File: src/rtl/sort_feeder.sv
// Input FIFO feeding an odd/even sorter: buffers upstream words and issues
// them one per cycle as a registered num/enable strobe under start/stop control.
module sort_feeder #(
  parameter int WIDTH = 32,
  parameter int DEPTH = 4
) (
  input  logic             clk,
  input  logic             reset,
  input  logic             start,
  input  logic             stop,
  input  logic             in_valid,
  input  logic [WIDTH-1:0] in_data,
  output logic             in_ready,
  output logic [WIDTH-1:0] num,
  output logic             enable,
  output logic             busy,
  output logic [15:0]      odd_cnt,
  output logic [15:0]      even_cnt
);

  localparam int PW = (DEPTH > 1) ? $clog2(DEPTH) : 1;
  localparam logic [PW:0] FULL_CNT = (PW+1)'(DEPTH);

  typedef enum logic [1:0] {
    ST_IDLE  = 2'd0,
    ST_RUN   = 2'd1,
    ST_DRAIN = 2'd2
  } state_e;

  state_e           state_r;
  state_e           state_nxt_s;
  logic [WIDTH-1:0] mem_r [DEPTH];
  logic [PW-1:0]    wr_ptr_r;
  logic [PW-1:0]    rd_ptr_r;
  logic [PW:0]      count_r;
  logic [WIDTH-1:0] num_r;
  logic             enable_r;
  logic [15:0]      odd_cnt_r;
  logic [15:0]      even_cnt_r;
  logic             in_ready_s;
  logic             push_s;
  logic             pop_s;
  logic [WIDTH-1:0] head_s;

  // Handshake and pop qualification, all from registered state.
  always_comb begin
    in_ready_s = (count_r != FULL_CNT) && (state_r != ST_DRAIN);
    push_s     = in_valid && in_ready_s;
    pop_s      = ((state_r == ST_RUN) || (state_r == ST_DRAIN)) && (count_r != '0);
    head_s     = mem_r[rd_ptr_r];
  end

  // Next-state logic; in DRAIN the pop of the last word returns to IDLE.
  always_comb begin
    state_nxt_s = state_r;
    case (state_r)
      ST_IDLE: begin
        if (start && !stop) state_nxt_s = ST_RUN;
        else                state_nxt_s = ST_IDLE;
      end
      ST_RUN: begin
        if (stop) state_nxt_s = ST_DRAIN;
        else      state_nxt_s = ST_RUN;
      end
      ST_DRAIN: begin
        if (count_r <= (PW+1)'(1)) state_nxt_s = ST_IDLE;
        else                       state_nxt_s = ST_DRAIN;
      end
      default: state_nxt_s = ST_IDLE;
    endcase
  end

  // State register.
  always_ff @(posedge clk or negedge reset) begin
    if (!reset) state_r <= ST_IDLE;
    else        state_r <= state_nxt_s;
  end

  // FIFO storage; contents are qualified by the occupancy counter, so no reset.
  always_ff @(posedge clk) begin
    if (push_s) mem_r[wr_ptr_r] <= in_data;
  end

  // Pointers and occupancy; power-of-two depth lets the pointers wrap naturally.
  always_ff @(posedge clk or negedge reset) begin
    if (!reset) begin
      wr_ptr_r <= '0;
      rd_ptr_r <= '0;
      count_r  <= '0;
    end else begin
      if (push_s) wr_ptr_r <= wr_ptr_r + PW'(1);
      if (pop_s)  rd_ptr_r <= rd_ptr_r + PW'(1);
      case ({push_s, pop_s})
        2'b10:   count_r <= count_r + (PW+1)'(1);
        2'b01:   count_r <= count_r - (PW+1)'(1);
        default: count_r <= count_r;
      endcase
    end
  end

  // Issue register and saturating parity counters.
  always_ff @(posedge clk or negedge reset) begin
    if (!reset) begin
      num_r      <= '0;
      enable_r   <= 1'b0;
      odd_cnt_r  <= 16'd0;
      even_cnt_r <= 16'd0;
    end else begin
      enable_r <= pop_s;
      if (pop_s) begin
        num_r <= head_s;
        if (head_s[0]) begin
          if (odd_cnt_r != 16'hFFFF) odd_cnt_r <= odd_cnt_r + 16'd1;
        end else begin
          if (even_cnt_r != 16'hFFFF) even_cnt_r <= even_cnt_r + 16'd1;
        end
      end
    end
  end

  assign in_ready = in_ready_s;
  assign num      = num_r;
  assign enable   = enable_r;
  assign busy     = (state_r != ST_IDLE);
  assign odd_cnt  = odd_cnt_r;
  assign even_cnt = even_cnt_r;

endmodule

File: config.mk
export PLATFORM = ihp-sg13g2
export DESIGN_NAME = sort_feeder
export DESIGN_NICKNAME = d
export VERILOG_FILES = /design/src/rtl/sort_feeder.sv
export SDC_FILE = /design/constraint.sdc
export NUM_CORES = 1
export LEC_CHECK = 0
export BUFFER_PORTS_ARGS = -buffer_cell sg13g2_buf_2
export CAP_MARGIN = 5
export CORE_ASPECT_RATIO = 0.7
export CORE_MARGIN = 22
export CORE_UTILIZATION = 30
export DETAILED_ROUTE_END_ITERATION = 10
export GPL_ROUTABILITY_DRIVEN = 0
export PLACE_DENSITY_LB_ADDON = 0.3
export SYNTH_ARGS = -nofsm -noshare
export SYNTH_HDL_FRONTEND = slang
export SYNTH_SLANG_ARGS = --single-unit
File: constraint.sdc
create_clock -name clk -period 1.2 [get_ports clk]
set_input_delay 0.06 -clock clk [delete_from_list [all_inputs] [get_ports clk]]
set_output_delay 0.06 -clock clk [all_outputs]
set_load 0.01 [all_outputs]
After elaboration in Yosys (flattened, before gate mapping)
Memories as Yosys holds them, arrays and structs flattened.
Cells that the tools add are included.
Operators by class
  add/subtract/negate cells: 6
  $lt $le $gt $ge: 1
  eq/ne operators: 8
  multiplexer cells: 7
  bitwise operators: 1
  reductions and logical operators: 12
Operator list (count)
  $add A16 B1 Y16 const B: 2
  $ne A16 B16 Y1 const B: 2
  $pmux W2 S3: 1
  $pmux W3 S2: 1
  $reduce_and A3 Y1: 2
  $add A2 B1 Y2 const B: 2
  $eq A2 B1 Y1 const B: 2
  $eq A2 B2 Y1 const B: 2
  $logic_and A1 B1 Y1: 4
  $mux W2: 2
  $reduce_bool A2 Y1: 2
  $add A3 B1 Y3 const B: 1
  $le A3 B1 Y1 const B: 1
  $mux W1: 3
  $ne A3 B3 Y1 const B: 1
  $reduce_bool A3 Y1: 1
  $sub A3 B1 Y3 const B: 1
  $logic_not A2 Y1: 1
  $ne A2 B2 Y1 const B: 1
  $logic_not A1 Y1: 1
  $logic_or A1 B1 Y1: 1
  $not A1 Y1: 1
Word-level totals
  register bits: 74
  bits in writable memories: 128
  input port bits: 37
  output and inout port bits: 67
  word-level logic and storage cells: 44
  memories: 1
Memories
  mem_r: depth 4, bits a word 32, rd ports 1, clocked after memory_dff 0, wr ports 1, RTL line 32  | logic [WIDTH-1:0] mem_r [DEPTH];

Logic depth before layout (Yosys ltp)
  depth after elaboration: 5
  mapped depth: 9
  mapped depth without buffers: 5

Worst setup path after synthesis
No wires, ideal clock.
  kind: register to register
  start: register even_cnt_r[1] (netlist: even_cnt[1])
  end: register even_cnt_r[10] (netlist: even_cnt[10])
  setup time: 123 ps
  arrival: 1215 ps
  required time: 1077 ps
  setup slack: -138 ps
  cell stages (with the launch flop): 7
  buffers on the path: 1
  period minus slack after synthesis: 1338 ps
  cell sequence: dfrbpq_1 -> and4_1 -> buf_8 -> nand4_1 -> nor4_2 -> nand4_1 -> xnor2_1
On the way
  word-level cells in the longest chain between the ends: 2
  elaborated cells between the ends (all ways): 3
  classes of those cells: add/sub: 1; eq/ne: 1; reduce/logical: 1
RTL lines
  start: declaration: RTL line 39  | logic [15:0] even_cnt_r;
  start signal: assignment: RTL line 115  | if (even_cnt_r != 16'hFFFF) even_cnt_r <= even_cnt_r + 16'd1;
  branches (longest 2 deep; another with $add A16 B1 Y16)
Parallel ways; which one is timed is not known.
A chain may end at the register's enable or synchronous reset.

Worst setup path in the final report
  start: register state_r[0]
  end: memory mem_r[0][5]
On the way
  word-level cells in the longest chain between the ends: 5
RTL lines
  start: declaration: RTL line 30  | state_e state_r;
  start signal: assignment: RTL line 76  | else state_r <= state_nxt_s;
  $ne A2 B2 Y1: RTL line 47  | in_ready_s = (count_r != FULL_CNT) && (state_r != ST_DRAIN);
  $logic_and A1 B1 Y1: RTL line 47
  $logic_and A1 B1 Y1: RTL line 48  | push_s = in_valid && in_ready_s;
  $mux W1: RTL line 81  | if (push_s) mem_r[wr_ptr_r] <= in_data;
  $mux W1 (implied by the code): RTL line 81
  end: declaration: RTL line 32
No other way between the ends.

==> impl_metrics.env <==
export IMPL_start_util_pct=30.6
export IMPL_synth_area_mm2=0.0159
export IMPL_metal2_length_mm=13.7
export IMPL_grt_pass1_vias=6116
export IMPL_top_usage_layer="Metal2"
export IMPL_synth_distinct_cells=33
export IMPL_hpwl_mm=21.9
export IMPL_fin_area_mm2=0.0216
export IMPL_ys_warn_count=1
export IMPL_htreeDepth=2
export IMPL_placementRows=50
export IMPL_fin_cells=963
export IMPL_grt_remaining_overflow=0
export IMPL_portBuffers=103
export IMPL_vias_per_cell=5.53
export IMPL_maxSlewViolCount=0
export IMPL_grt_max_degree=9
export IMPL_rsz0062_at_grt="true"
export IMPL_endpoint_kind="flip-flop"
export IMPL_required_ps=1380
export IMPL_min_period_ps=1210
export IMPL_metal3_usage_pct=9.74
export IMPL_place_area_mm2=0.0187
export IMPL_syn_inst=572
export IMPL_powerDensity_mw_per_mm2=1340
export IMPL_skew_ps=5.34
export IMPL_drv_fanout=0
export IMPL_max_freq_mhz=825
export IMPL_drive_gt1_share_pct=24.4
export IMPL_worst_slew_pin_slew_ps=263
export IMPL_synth_seq_cells=202
export IMPL_fp_dieH_um=237
export IMPL_die_area_mm2=0.0755
export IMPL_clock_latency_ps=300
export IMPL_rrSetupSlack_ps=-10
export IMPL_fillCellCount=3038
export IMPL_place_inst=873
export IMPL_fin_nets=999
export IMPL_antenna_cells=0
export IMPL_antenna_found_initial=0
export IMPL_max_slew_margin_rel_pct=89.5
export IMPL_start_kind="flip-flop"
export IMPL_fin_tns_setup_ps=-29.0
export IMPL_num_io_pins=104
export IMPL_tap_cells=0
export IMPL_reg2reg_from="state_r[0]"
export IMPL_antenna_left=0
export IMPL_drv_cap=0
export IMPL_ir_drop_uv=12000
export IMPL_drt_total_wl_mm=29.0
export IMPL_cts_tree="built"
export IMPL_cts_clk_slew_worst_paths_ps=30
export IMPL_path_max_fanout=8
export IMPL_avgSynthCellArea_um2=27.8
export IMPL_hold_ws_ps=13.0
export IMPL_finalWorstSetupSlack_ps=-12.0
export IMPL_violations="setup timing"
export IMPL_routedWlPerCell_um=30.1
export IMPL_hold_path_class="in2async"
export IMPL_clock_path_buffers=3
export IMPL_grt_use_metal2_pct=10.5
export IMPL_grt_pass1_wl_mm=43.8
export IMPL_crit_start="state_r[0]"
export IMPL_num_vias=5322
export IMPL_first_pass_iters=4
export IMPL_drt_initial_drc_count=146
export IMPL_min_period_over_period_pct=101
export IMPL_core_mm2=0.0519
export IMPL_pre_cts_ws_ps=-66.8
export IMPL_path_class="reg2reg"
export IMPL_die_width_um=319
export IMPL_cts_buffers=31
export IMPL_area_growth_pct=36.2
export IMPL_arrival_ps=1390
export IMPL_final_common_cell="dfrbpq_1"
export IMPL_seq_area_frac_synth_pct=62.3
export IMPL_wl_metal3_mm=15.2
export IMPL_grt_use_metal4_pct=0
export IMPL_layout_common_cells="dfrbpq_1, mux2_1, tiehi"
export IMPL_finalHoldViolations=0
export IMPL_drc=0
export IMPL_status="complete, but fails checks"
export IMPL_metal4_length_um=62
export IMPL_leakage_nw=2070
export IMPL_grt_use_total_pct=5.06
export IMPL_cts_root_buf="buf_8"
export IMPL_design_power_total_mw=29.1
export IMPL_setup_violations=6
export IMPL_utilization_pct=41.7
export IMPL_clock_sinks=202
registers in the layout (all words and copies together) (netlist names):
name / count
mem_r: 128
num: 32
even_cnt: 16
odd_cnt: 16
count_r: 3
rd_ptr_r: 2
state_r: 2
wr_ptr_r: 2
enable: 1
layer usage:
layer | part of all wire (%) | up-vias
Metal1 | - | 2937
Metal2 | 47 | 2372
Metal3 | 52 | 13
Metal4 | 0.21 | 0
Metal5 | 0 | -
layout make-up:
type / instances / area, um2 / share of cell area (%)
Multi-Input combinational cell: 322 / 5610 / 25.9
Timing Repair Buffer: 268 / 3710 / 17.1
Clock buffer: 34 / 1430 / 6.62
Tie cell: 128 / 929 / 4.29
Sequential cell: 202 / 9910 / 45.8
Inverter: 9 / 52.6 / 0.243
power breakdown:
part           switching, mW  internal [mW]
clock                   1.98           3.79
sequential              1.08           13.4
combinational           2.94           5.83
what timing repair did:
| item | in CTS | in global routing |
|---|---|---|
| resized for setup | 31 | 49 |
| hold buffers | 34 | 0 |
| pin swaps | 9 | 10 |
| setup endpoints to repair | 144 | 185 |
| setup buffers | 9 | 13 |
| hold endpoints to repair | 130 | 0 |
critical path, cell delays in order (launching register included):
cell      delay, ps
dfrbpq_2        190
inv_2            30
a221oi_1        180
buf_2           150
nand3b_1        160
buf_8           150
buf_16           90
mux2_1          140
logic make-up after synthesis:
family	after synthesis	synth area share, %
flops	202	62.3
mux	195	26.3
simple gates	79	4.82
buf+inv	47	2.71
xor+xnor	30	2.74
compound gates	18	1.14
other cells	1	0.0457
cell usage after synthesis:
library cell / number / share of area, %
o21ai_1: 2 / 0.11
or3_2: 1 / 0.091
nand2_1: 11 / 0.50
nand2b_1: 3 / 0.17
or2_1: 1 / 0.057
or3_1: 1 / 0.080
a21oi_1: 11 / 0.63
buf_2: 22 / 1.3
mux4_1: 32 / 7.7
and2_1: 3 / 0.17
nand2_2: 1 / 0.069
nand4_1: 14 / 0.96
nand3b_1: 2 / 0.16
and4_1: 2 / 0.18
a22oi_1: 1 / 0.068
nor3_2: 2 / 0.21
mux2_1: 163 / 19
xor2_1: 8 / 0.73
buf_1: 12 / 0.55
buf_8: 4 / 0.59
inv_1: 9 / 0.31
a221oi_1: 1 / 0.091
nand3_1: 10 / 0.57
tiehi: 1 / 0.046
nor4_2: 1 / 0.14
dfrbpq_1: 202 / 62
and3_1: 2 / 0.16
nor3_1: 6 / 0.34
xnor2_1: 22 / 2.0
nor4_1: 2 / 0.14
nor2_1: 13 / 0.59
nor2b_1: 4 / 0.23
a21o_1: 3 / 0.24
worst paths after layout:
kind | end | cells after the start
max reg2reg | mem_r[0][5] | 7
max | mem_r[0][5] | 7
min in group clk | odd_cnt[6] | 1
min | count_r[1] | 1
min reg2reg | odd_cnt[6] | 1
max in group asynchronous | num[10] | 3
Power figures use the tool's default switching activity.
